--- src/rtl/muldiv_pkg.sv ---
// Shared encodings and default widths for the iterative multiply/divide unit.
package muldiv_pkg;
  localparam int WIDTH_DEF = 32;
  localparam int RD_W_DEF  = 5;

  typedef enum logic [1:0] {
    OP_MUL   = 2'b00,
    OP_MULHU = 2'b01,
    OP_DIVU  = 2'b10,
    OP_REMU  = 2'b11
  } op_e;

  typedef enum logic [1:0] {
    ST_IDLE = 2'b00,
    ST_RUN  = 2'b01,
    ST_DONE = 2'b10
  } state_e;
endpackage

--- src/rtl/muldiv_ctrl.sv ---
// Sequencer for muldiv_unit: IDLE/RUN/DONE FSM, iteration counter, busy/write
// strobes. With MULDIV_ZERO_SKIP_EN defined, a zero operand ends RUN after
// one cycle; otherwise no zero-detect logic exists.
module muldiv_ctrl
  import muldiv_pkg::*;
#(
  parameter int WIDTH = WIDTH_DEF
) (
  input  logic clk,
  input  logic reset,
  input  logic start,
`ifdef MULDIV_ZERO_SKIP_EN
  input  op_e  op,
  input  logic a_zero,
  input  logic b_zero,
`endif
  output logic accept,
  output logic fin,
  output logic skip,
  output logic busy,
  output logic write
);
  localparam int CW = $clog2(WIDTH);

  state_e          state_q, state_d;
  logic [CW-1:0]   cnt_q;
  logic            last;

  assign last = (cnt_q == CW'(WIDTH - 1));

`ifdef MULDIV_ZERO_SKIP_EN
  // Any product with a zero factor, or any divide by zero, has a fixed answer.
  assign skip = (state_q == ST_RUN) &&
                (b_zero || (a_zero && (op == OP_MUL || op == OP_MULHU)));
`else
  assign skip = 1'b0;
`endif

  // State register.
  always_ff @(posedge clk or negedge reset) begin
    if (!reset) state_q <= ST_IDLE;
    else        state_q <= state_d;
  end

  // Iteration counter: cleared on acceptance, advances once per RUN cycle.
  always_ff @(posedge clk or negedge reset) begin
    if (!reset)                cnt_q <= '0;
    else if (accept)           cnt_q <= '0;
    else if (state_q == ST_RUN) cnt_q <= cnt_q + 1'b1;
  end

  // Next-state and strobe decode; fin marks the edge that enters DONE.
  always_comb begin
    state_d = state_q;
    accept  = 1'b0;
    fin     = 1'b0;
    busy    = (state_q != ST_IDLE);
    write   = (state_q == ST_DONE);
    case (state_q)
      ST_IDLE: if (start) begin
        accept  = 1'b1;
        state_d = ST_RUN;
      end
      ST_RUN: if (last || skip) begin
        fin     = 1'b1;
        state_d = ST_DONE;
      end
      ST_DONE: state_d = ST_IDLE;
      default: state_d = ST_IDLE;
    endcase
  end
endmodule

--- src/rtl/muldiv_unit.sv ---
// Iterative 32-bit MUL/MULHU/DIVU/REMU unit feeding a register file write port.
// Shift-add multiply and restoring divide share one {hi,lo} register pair.
// Optional macro: MULDIV_ZERO_SKIP_EN (early finish on zero operands).
module muldiv_unit
  import muldiv_pkg::*;
#(
  parameter int WIDTH = WIDTH_DEF,
  parameter int RD_W  = RD_W_DEF
) (
  input  logic             clk,
  input  logic             reset,
  input  logic             start,
  input  logic [1:0]       op,
  input  logic [WIDTH-1:0] Da,
  input  logic [WIDTH-1:0] Db,
  input  logic [RD_W-1:0]  rd_in,
  output logic             busy,
  output logic [WIDTH-1:0] Dc,
  output logic [RD_W-1:0]  rd,
  output logic             write
);
  op_e              op_q;
  logic [WIDTH-1:0] a_q, b_q, hi_q, lo_q;
  logic [RD_W-1:0]  rd_q;
  logic             accept, fin, skip;

  // hi holds product-high / remainder, lo holds multiplier / dividend->quotient.
  logic [WIDTH:0]   msum, rsh, diff;
  logic [WIDTH-1:0] hi_n, lo_n, result, skip_res;
  logic             borrow;

  muldiv_ctrl #(.WIDTH(WIDTH)) u_ctrl (
    .clk    (clk),
    .reset  (reset),
    .start  (start),
`ifdef MULDIV_ZERO_SKIP_EN
    .op     (op_q),
    .a_zero (a_q == '0),
    .b_zero (b_q == '0),
`endif
    .accept (accept),
    .fin    (fin),
    .skip   (skip),
    .busy   (busy),
    .write  (write)
  );

  assign msum   = {1'b0, hi_q} + (lo_q[0] ? {1'b0, a_q} : '0);
  assign rsh    = {hi_q, lo_q[WIDTH-1]};
  assign diff   = rsh - {1'b0, b_q};
  assign borrow = diff[WIDTH];

  // One iteration of whichever algorithm the latched op selects.
  always_comb begin
    if (op_q[1]) begin
      hi_n = borrow ? rsh[WIDTH-1:0] : diff[WIDTH-1:0];
      lo_n = {lo_q[WIDTH-2:0], ~borrow};
    end else begin
      hi_n = msum[WIDTH:1];
      lo_n = {msum[0], lo_q[WIDTH-1:1]};
    end
  end

  // Fixed answers for the early-finish path (never selected when skip is 0).
  always_comb begin
    skip_res = a_q;
    case (op_q)
      OP_MUL, OP_MULHU: skip_res = '0;
      OP_DIVU:          skip_res = '1;
      default:          skip_res = a_q;
    endcase
  end

  // MULHU/REMU take the high half, MUL/DIVU the low half.
  assign result = skip ? skip_res : (op_q[0] ? hi_n : lo_n);

  // Operand latch on acceptance, then one iteration per busy cycle.
  always_ff @(posedge clk or negedge reset) begin
    if (!reset) begin
      op_q <= OP_MUL;
      a_q  <= '0;
      b_q  <= '0;
      rd_q <= '0;
      hi_q <= '0;
      lo_q <= '0;
    end else if (accept) begin
      op_q <= op_e'(op);
      a_q  <= Da;
      b_q  <= Db;
      rd_q <= rd_in;
      hi_q <= '0;
      lo_q <= op[1] ? Da : Db;
    end else if (busy) begin
      hi_q <= hi_n;
      lo_q <= lo_n;
    end
  end

  // Result registers load on the DONE entry edge and hold until the next one.
  always_ff @(posedge clk or negedge reset) begin
    if (!reset) begin
      Dc <= '0;
      rd <= '0;
    end else if (fin) begin
      Dc <= result;
      rd <= rd_q;
    end
  end
endmodule

--- config.mk ---
export PLATFORM = asap7
export DESIGN_NAME = muldiv_unit
export DESIGN_NICKNAME = d
export VERILOG_FILES = /design/src/rtl/muldiv_pkg.sv /design/src/rtl/muldiv_ctrl.sv /design/src/rtl/muldiv_unit.sv
export SDC_FILE = /design/constraint.sdc
export NUM_CORES = 1
export LEC_CHECK = 0
export BUFFER_PORTS_ARGS = -buffer_cell BUFx2_ASAP7_75t_R
export CORE_MARGIN = 0.75
export CORE_UTILIZATION = 31
export CORNER = WC
export CTS_CLUSTER_DIAMETER = 8
export DETAILED_ROUTE_END_ITERATION = 16
export PLACE_DENSITY = 0.5
export SLEW_MARGIN = 20
export SYNTH_ARGS = -nofsm -noshare
export SYNTH_HDL_FRONTEND = slang
export SYNTH_SLANG_ARGS = --single-unit
--- constraint.sdc ---
# times in ps, capacitances in fF
create_clock -name clk -period 955 [get_ports clk]
set_clock_uncertainty 15 [all_clocks]
set_input_delay 191 -clock clk [delete_from_list [all_inputs] [get_ports clk]]
set_output_delay 191 -clock clk [all_outputs]
set_load 0.5 [all_outputs]
# Yosys cells after proc, flatten, opt, wreduce, memory -nomap -nowiden
# Index checks and enable logic that the tools add are counted.
[totals] register_bits=179 input_bits=74 out_inout_bits=39
[classes] n_addsub=3 n_eq_ne=5 n_mux=19 bitwise_logic=1 n_reduce_logical=5
[op_table] cell="$mux 32" n=10
[op_table] cell="$add 32x32->33" n=1
[op_table] cell="$sub 33x32->33" n=1
[op_table] cell="$mux 5" n=2
[op_table] cell="$reduce_bool 2->1" n=3
[op_table] cell="$add 5x1->5 const B" n=1
[op_table] cell="$eq 5x5->1 const B" n=1
[op_table] cell="$mux 1" n=4
[op_table] cell="$mux 2" n=2
[op_table] cell="$pmux 2 s2" n=1
[op_table] cell="$eq 2x1->1 const B" n=1
[op_table] cell="$eq 2x2->1 const B" n=1
[op_table] cell="$logic_not 2->1" n=1
[op_table] cell="$ne 2x1->1 const B" n=1
[op_table] cell="$ne 2x2->1 const B" n=1
[op_table] cell="$reduce_and 2->1" n=1
[op_table] cell="$not 1->1" n=1

# Longest topological paths before layout
# Gate-level depths: netlist of run 1.
[depth] word_depth=5 depth_mapped=18 mapped_depth_nobuf=12

# Modules after synthesis
# Synthesis of run 1 repeated with hierarchy kept, for this count alone.
[hier_totals] cells_unflattened=2042 hier_area_um2=253.736
[by_module_without_submodules] module="muldiv_unit" instances=1 cells_each=1999 area_each_um2=247.627 seq_area_each_um2=65.202
[by_module_without_submodules] module="muldiv_ctrl" instances=1 cells_each=43 area_each_um2=6.109 seq_area_each_um2=2.654

# Worst setup path before layout of run 1
# No wires, ideal clock.
[synth_timing] path_kind="register to register" from="register lo_q[0]" to="register hi_q[31]" setup_ps=33.3 arrival_ps=818.4 path_slack_ps=88.4 path_stages_with_launch=19 path_buffers=6 period_less_slack_ps=866.6 path_cell_list="DFFASRHQNx1 BUFx3 BUFx3 BUFx3 BUFx3 BUFx3 OR2x2 FAx1 INVx1 OR4x1 AND4x1 OAI21x1 NAND3x1 AO211x2 OAI21x1 AO221x1 AND2x2 AO32x1 BUFx2"
[synth_between] elab_chain_len=5
[synth_rtl] item="start: declaration" line_no="muldiv_unit.sv:23" rtl="logic [WIDTH-1:0] a_q, b_q, hi_q, lo_q;"
[synth_rtl] item="start signal: assignment" line_no="muldiv_unit.sv:92" rtl="lo_q <= op[1] ? Da : Db;"
[synth_rtl] item="start signal: assignment" line_no="muldiv_unit.sv:95" rtl="lo_q <= lo_n;"
[synth_rtl] item="$mux 32" line_no="muldiv_unit.sv:48" rtl="assign msum = {1'b0, hi_q} + (lo_q[0] ? {1'b0, a_q} : '0);"
[synth_rtl] item="$add 32x32->33" line_no="muldiv_unit.sv:48"
[synth_rtl] item="$mux 32" line_no="muldiv_unit.sv:55" rtl="if (op_q[1]) begin"
[synth_rtl] item="$mux 32" line_no="muldiv_unit.sv:93" rtl="end else if (busy) begin"
[synth_rtl] item="$mux 32" line_no="muldiv_unit.sv:86" rtl="end else if (accept) begin"
[synth_rtl] item="end signal: assignment" line_no="muldiv_unit.sv:94" rtl="hi_q <= hi_n;"
[synth_rtl] item="end: declaration" line_no="muldiv_unit.sv:23"
# No other way between the ends. The select of a mux whose other input is x is not followed.
# A chain may end at the register's enable or synchronous reset.

# Worst setup path after layout of run 1
[layout_timing] from="register hi_q[18]" to="register hi_q[7]"
[layout_between] elab_chain_len=5
[layout_rtl] item="$sub 33x32->33" line_no="muldiv_unit.sv:50" rtl="assign diff = rsh - {1'b0, b_q};"
[layout_rtl] item="$mux 32" line_no="muldiv_unit.sv:56" rtl="hi_n = borrow ? rsh[WIDTH-1:0] : diff[WIDTH-1:0];"
[layout_rtl] item="$mux 32" line_no="muldiv_unit.sv:55"
[layout_rtl] item="$mux 32" line_no="muldiv_unit.sv:93"
[layout_rtl] item="$mux 32" line_no="muldiv_unit.sv:86"
# No other way between the ends. The select of a mux whose other input is x is not followed.

==> impl_metrics.json, run 1 <==
{
  "status": "complete, no violations",
  "yosys-top-cells-area": "DFFASRHQNx1, AO21x1, AND2x2",
  "design.core.area_um2": 751,
  "initial_core_util_pct": 31.4,
  "cp.arrival_ps": 930,
  "cts_tree": "built",
  "placementRows": 101,
  "grt_pass1_wl_um": 10300,
  "hold_buffers": 0,
  "rsz0062_at_grt": "false",
  "drt_iter0_markers": 448,
  "drtPass1Iterations": 4,
  "via_per_inst": 8.09,
  "synth_top_flop_cell": "DFFASRHQNx1",
  "grt_pass1_vias": 16400,
  "setup_tns_ps": 0,
  "crit_type": "reg2reg",
  "layout-drive-gt1-share_pct": 35.8,
  "cts.clk_slew.worst_paths_ps": 22,
  "die_area_um2": 845,
  "worstHoldPathType": "in2async",
  "ys_types": 47,
  "cts_buffers": 17,
  "syn-cell-area_um2": 236,
  "num_vias": 18600,
  "ys.warnings.count": 1,
  "crit_path_end_kind": "flop",
  "netlist_instances": 1822,
  "yosysTopAreaCell": "DFFASRHQNx1",
  "gp_congestion": 0.611,
  "setup_violations": 0,
  "layout.nets": 2112,
  "ys_seq_area_share_pct": 28.8,
  "synth_common_cells": "AO21x1, DFFASRHQNx1, AND2x2",
  "grt_max_degree": 99,
  "finalHoldViolCount": 0,
  "grt_overflow": 0,
  "die-height_um": 29.1,
  "area_delta_synth_final_pct": 10.4,
  "track_usage_pct": 10.3,
  "port_buffers": 112,
  "diodes": 0,
  "critPathMaxFanout": 20,
  "synthArstFlopShare_pct": 100,
  "slew_violations": 0,
  "synth.avg_cell_area_um2": 0.129,
  "die_x_um": 29.1,
  "routed_wl_um": 7210,
  "cts_resized": 0,
  "period_minus_slack_ps": 864,
  "yosys.area.top_type_share_pct": 28.8,
  "route.detailed.drc": 0,
  "detail-route-antenna-nets": 0,
  "post-synth-top-count-cell": "AO21x1",
  "ioPinCount": 113,
  "timing.fmax_ghz": 1.16,
  "worst_setup_path_start_kind": "flop",
  "clock_path_buffers": 2,
  "crit_required_ps": 1021,
  "cts_setup_buffers": 0,
  "drv_cap": 0,
  "dp_hpwl_um": 5300,
  "htree_levels": 4,
  "max_slew_margin_pct": 23.2,
  "clk_latency_ps": 131,
  "cts_root_buffer": "BUFx8",
  "ys_seq_elements": 179,
  "worst_slew_pin_slew_ps": 246,
  "period_share_pct": 90.5,
  "cts.sinks": 179,
  "avgRoutedWirePerCell_um": 3.13
}
[cells by family (layout without fill, tap and decap cells)]
kind of cell,Yosys count,in the layout,synth area share [%]
simple gates,613,613,23.5
compound gates,591,591,29.8
buf+inv,286,335,7.72
flops,179,179,28.8
xor+xnor,126,126,8.63
fa+ha+maj,26,26,1.51
other cells,1,179,0.0186
[per-stage QoR]
stage          util (%)  worst slack, ps  instance area (µm²)  instances  hold WS, ps
2_1_floorplan         -             88.4                  243       2000         65.3
3_3_place_gp       33.4              117                  251       2268         80.2
3_5_place_dp       33.4              109                  251       2268         81.1
4_1_cts            34.5              102                  259       2300         74.1
5_1_grt            34.6             62.0                  260       2302         33.5
6_report           34.6             90.7                  260       2302         45.7
[critical path: stages, from the launching register on]
cell,delay (ps)
DFFASRHQNx1,149
INVx1,61
AO22x1,53
AO32x1,54
AOI211x1,51
OA221x2,66
OAI21x1,24
XNOR2x2,102
BUFx2,97
AOI211x1,42
AO221x1,62
OAI22x1,24
[area by class of cell]
class	instances	area (µm²)
Multi-Input combinational cell	1356	149
Fill cell	3669	491
Tap cell	253	7.38
Timing Repair Buffer	155	12.5
Sequential cell	179	67.9
Inverter	148	6.65
Tie cell	179	7.83
Clock buffer	18	5.51
Clock inverter	14	2.83
[cells in the final DEF, fill, tap and decap left out, types with 9 or more instances in the layout]
cell / count
AO221x1: 31
XNOR2x1: 9
NAND2x1: 84
AND4x1: 19
OR4x1: 10
TIEHIx1: 179
AOI221x1: 13
XNOR2x2: 80
DFFASRHQNx1: 179
AO32x1: 34
AO222x2: 12
XOR2x2: 37
INVx1: 139
BUFx2: 141
OAI21x1: 43
OAI22x1: 18
NOR2x1: 128
OR2x2: 65
MAJx2: 24
AOI21x1: 39
AND3x1: 68
OA21x2: 50
BUFx16f: 16
OA31x2: 10
OR3x1: 42
AO21x1: 216
AND2x2: 174
AO22x1: 19
AOI211x1: 14
OA211x2: 50
OA22x2: 10
[flip-flops by register name, summed over array words and instances, names as in the netlist]
name and cells:
Dc 32, a_q 32, b_q 32, hi_q 32, lo_q 32, rd 5
rd_q 5, u_ctrl.cnt_q 5, op_q 2, u_ctrl.state_q 2
[final timing paths]
kind / start / slack, ps / endpoint / depth (start not counted)
worst max register to register: hi_q[18] / 91 / hi_q[7] / 11
worst max-delay path: hi_q[18] / 91 / hi_q[7] / 11
worst min-delay path: reset / 46 / rd_q[2] / 1
min in group clk: Db[16] / 78 / b_q[16] / 2
max in group asynchronous: reset / 616 / hi_q[19] / 4
worst min register to register: lo_q[15] / 81 / lo_q[15] / 1
[per-layer routing]
metal | vias up | GRT usage (%) | routed length [µm] | part of all wire (%)
M3 | 995 | 20.7 | 3490 | 48
M5 | 0 | 1.65 | 130 | 1.8
M6 | 0 | 0 | 0 | 0
M7 | - | 0 | 0 | 0
M4 | 127 | 2.55 | 576 | 8.0
M1 | 6597 | - | - | -
M2 | 10900 | 25.1 | 3010 | 42
Power of run 1 is left out: the tool's default activity adds up to more than one toggle a clock period on the data nets, which glitch-free logic cannot reach.
==> run 2, diff against run 1 <==
--- a/config.mk
+++ b/config.mk
@@ -11,7 +11,6 @@
 export CORNER = WC
 export CTS_CLUSTER_DIAMETER = 8
 export DETAILED_ROUTE_END_ITERATION = 16
-export PLACE_DENSITY = 0.5
 export SLEW_MARGIN = 20
 export SYNTH_ARGS = -nofsm -noshare
 export SYNTH_HDL_FRONTEND = slang
==> impl_metrics.json, run 2 (synthesis results as in run 1) <==
{
  "cts_tree": "built",
  "grt_overflow": 0,
  "rsz0062_at_grt": "false",
  "cts.clk_slew.worst_paths_ps": 22,
  "period_minus_slack_ps": 824,
  "die_x_um": 29.1,
  "grt_pass1_wl_um": 10000,
  "grt_max_degree": 62,
  "cts_buffers": 17,
  "worst_slew_pin_slew_ps": 240,
  "detail-route-antenna-nets": 0,
  "via_per_inst": 8.25,
  "vdd_ir_drop_max_mv": 2.49,
  "clock_path_buffers": 2,
  "htree_levels": 4,
  "period_share_pct": 86.3,
  "diodes": 0,
  "status": "complete, no violations",
  "cts_root_buffer": "BUFx8",
  "port_buffers": 112,
  "layout-drive-gt1-share_pct": 35.5,
  "multi_input_area_um2": 149,
  "placementRows": 101,
  "die_area_um2": 845,
  "slew_violations": 0,
  "regArea_um2": 67.9,
  "initial_core_util_pct": 31.4,
  "crit_required_ps": 1025,
  "area_delta_synth_final_pct": 9.40,
  "gp_congestion": 0.608,
  "fillerInstances": 3509,
  "avgRoutedWirePerCell_um": 3.02,
  "cts_setup_buffers": 0,
  "layout_commonest_cell": "AO21x1",
  "worstHoldPathType": "in2async",
  "ioPinCount": 113,
  "crit_path_end_kind": "flop",
  "layout_common_cells": "AO21x1, DFFASRHQNx1, TIEHIx1",
  "drt_iter0_markers": 504,
  "worst_hold_slack_ps": 70.4,
  "drtPass1Iterations": 4,
  "routed_wl_um": 6920,
  "setup_tns_ps": 0,
  "cp.arrival_ps": 894,
  "p_per_area_nw_per_um2": 8190,
  "layout.nets": 2103,
  "grt_pass1_vias": 16500,
  "critPathMaxFanout": 15,
  "setup_violations": 0,
  "max_slew_margin_pct": 25.0,
  "crit_type": "reg2reg",
  "utilization_pct": 34.3,
  "p_leak_uw": 2.51,
  "timing.fmax_ghz": 1.21,
  "design.core.area_um2": 751,
  "hold_buffers": 0,
  "route.detailed.drc": 0,
  "dp_hpwl_um": 5160,
  "worst_setup_path_start_kind": "flop",
  "finalHoldViolCount": 0,
  "drv_cap": 0,
  "cts.sinks": 179,
  "die-height_um": 29.1,
  "num_vias": 18900,
  "track_usage_pct": 9.82,
  "clk_latency_ps": 124,
  "cts_resized": 0
}
==> run 2: changes by cell type in the layout (fill, tap and decap cells not counted), moves of 2 or more <==
cell,delta
CKINVDCx6p67,-3
BUFx3,-2
CKINVDCx8,-2
BUFx24,-2
INVx5,-2
BUFx10,+4
BUFx5,+2
BUFx2,-8
==> run 2: path summary, 6_finish.rpt <==
path,from,end,slack (ps),cells after the start
worst max-delay path,b_q[0],Dc[15],131,13
worst max register to register,b_q[0],Dc[15],131,13
min in group clk,lo_q[15],lo_q[15],79,1
worst min-delay path,reset,rd[2],70,1
worst min register to register,lo_q[15],lo_q[15],79,1
max in group asynchronous,reset,lo_q[14],640,2
==> run 2: worst max-delay path, cell delays in order, from the launching register on <==
cell and delay, ps:
DFFASRHQNx1 111, INVx1 39, AND2x2 41, FAx1 38, MAJx2 57, OA211x2 59, OAI21x1 29, AND2x2 49
OAI21x1 30, XNOR2x2 89, BUFx2 89, AND5x1 72, AO221x1 32, OA22x2 33
==> run 2: cell type report <==
type                    instances  area share, %
clock buffers                  22           2.46
flip-flops and latches        179           26.3
multi-input cells            1356           58.0
repair buffers                146           4.35
clock inverters                 8          0.379
tie cells                     179           3.04
inverters                     148           2.58
well taps                     253           2.86
==> run 2: metrics by stage <==
stage	instances	setup slack [ps]	area [µm²]	power (µW)
2_1_floorplan	2000	88.4	243	1720
3_3_place_gp	2261	153	250	1890
3_5_place_dp	2261	148	250	1900
4_1_cts	2291	143	258	2100
5_1_grt	2291	108	258	2180
6_report	2291	131	258	2110
==> run 2: layer usage <==
layer	vias to the layer above	GRT usage, %	routed length, µm
M3	1341	20.4	3460
M5	2	1.60	126
M2	10800	22.9	2630
M1	6581	-	-
M4	150	2.83	702
M7	-	0	0
M6	0	0	3
==> run 2: where the power goes <==
group | internal, µW | total, µW | switching, µW
combinational | 746 | 1470 | 718
sequential | 303 | 452 | 148
clock | 115 | 193 | 77.9
Power figures use the tool's default switching activity.
==> run 3, diff against run 2 <==
--- a/config.mk
+++ b/config.mk
@@ -11,6 +11,8 @@
 export CORNER = WC
 export CTS_CLUSTER_DIAMETER = 8
 export DETAILED_ROUTE_END_ITERATION = 16
+export PLACE_DENSITY = 0.48
+export REMOVE_ABC_BUFFERS = 1
 export SLEW_MARGIN = 20
 export SYNTH_ARGS = -nofsm -noshare
 export SYNTH_HDL_FRONTEND = slang
==> impl_metrics.json, run 3 (synthesis results as in run 1) <==
{
  "dp_cells": 2262,
  "cp.arrival_ps": 862,
  "worst_setup_path_start_kind": "flop",
  "grt_max_degree": 68,
  "ioPinCount": 113,
  "grt_pass1_wl_um": 10000,
  "area_delta_synth_final_pct": 9.62,
  "cts.clk_slew.worst_paths_ps": 21,
  "num_vias": 18300,
  "avgRoutedWirePerCell_um": 3.03,
  "design.core.area_um2": 751,
  "cts_tree": "built",
  "hold_buffers": 0,
  "layout-drive-gt1-share_pct": 35.6,
  "diodes": 0,
  "clk_latency_ps": 126,
  "drv_cap": 0,
  "finalHoldViolCount": 0,
  "layout_common_cells": "AO21x1, DFFASRHQNx1, TIEHIx1",
  "die_x_um": 29.1,
  "worst_slew_pin_slew_ps": 258,
  "period_minus_slack_ps": 797,
  "slew_violations": 0,
  "reg2reg_setup_slack_ps": 158,
  "cts_buffers": 17,
  "cts_resized": 0,
  "worstHoldPathType": "in2async",
  "layout_commonest_cell": "AO21x1",
  "slowest_delay_ps": 134,
  "port_buffers": 112,
  "setup_violations": 0,
  "via_per_inst": 7.99,
  "path_cells": "AND2x2, FAx1, MAJx2, OA211x2, OAI21x1, AND2x2, OAI21x1, XNOR2x2, OR5x1, OA211x2, AOI221x1",
  "die-height_um": 29.1,
  "rr_worst_depth": 11,
  "grt_overflow": 0,
  "fillerInstances": 3766,
  "timing.fmax_ghz": 1.25,
  "layout.nets": 2106,
  "route.detailed.drc": 0,
  "track_usage_pct": 9.91,
  "detail-route-antenna-nets": 0,
  "crit_type": "reg2reg",
  "drtPass1Iterations": 4,
  "critPathMaxFanout": 22,
  "cts_setup_buffers": 0,
  "gp_congestion": 0.596,
  "rsz0062_at_grt": "false",
  "cts_root_buffer": "BUFx8",
  "m2_length_um": 2980,
  "status": "complete, no violations",
  "wl_m3_um": 3360,
  "layoutNonFillerInstCount": 2296,
  "max_slew_margin_pct": 19.5,
  "crit_path_end_kind": "flop",
  "grt_pass1_vias": 16300,
  "crit_required_ps": 1020,
  "wl_m4_um": 465,
  "htree_levels": 4,
  "placementRows": 101,
  "period_share_pct": 83.5,
  "timing.rr.start": "lo_q[31]",
  "clock_path_buffers": 2,
  "dp_hpwl_um": 5050,
  "die_area_um2": 845,
  "drt_iter0_markers": 434,
  "slowest_stage": "DFFASRHQNx1",
  "cts.sinks": 179,
  "r2r_end": "Dc[19]",
  "initial_core_util_pct": 31.4,
  "routed_wl_um": 6950
}
run 3: changes by cell type in the layout (fill, tap and decap cells not counted), moves of 2 or more:
cell,before,now
BUFx4f,0,2
BUFx5,4,8
BUFx10,5,2
BUFx6f,3,1
INVx5,1,3
run 3: critical path: cells and delay by family (launching register included):
kind            cells  cell delay, ps
compound gates      5             193
simple gates        3             186
flops               1             134
xor+xnor            1             120
fa+ha+maj           2             103
run 3: per-stage QoR:
step,setup WS [ps],TNS (ps),utilization (%),hold slack [ps],cell area (µm²)
3_5_place_dp,163,0,33.4,71.3,250
2_1_floorplan,-353,-34581,-,65.4,232
4_1_cts,158,0,34.4,63.8,258
6_report,158,0,34.4,66.0,258
5_1_grt,129,0,34.4,58.9,258
3_3_place_gp,173,0,33.4,70.9,250
run 3: cell type report:
class / instances / area, µm² / share of cell area [%]
repair buffers: 149 / 11.6 / 4.48
clock inverters: 11 / 1.53 / 0.593
well taps: 253 / 7.38 / 2.86
clock buffers: 21 / 5.96 / 2.31
inverters: 148 / 6.65 / 2.57
flip-flops and latches: 179 / 67.9 / 26.3
multi-input cells: 1356 / 149 / 57.9
tie cells: 179 / 7.83 / 3.03
run 3: worst max path at each step:
stage / start / endpoint / slack, ps
floorplan: op_q[1] / Dc[26] / -353
global placement: hi_q[18] / Dc[19] / 173
detailed placement: lo_q[31] / Dc[19] / 163
CTS: lo_q[31] / Dc[19] / 158
global route: hi_q[18] / Dc[19] / 129
finish: lo_q[31] / Dc[19] / 158
run 3: per-layer routing:
layer	up-vias	GRT usage (%)	part of all wire (%)
M7	-	0	0
M6	0	0	0
M5	0	2.02	2.0
M4	111	1.88	6.7
M3	908	19.9	48
M2	10700	24.5	43
M1	6586	-	-
Power of run 3 is left out for the same reason.
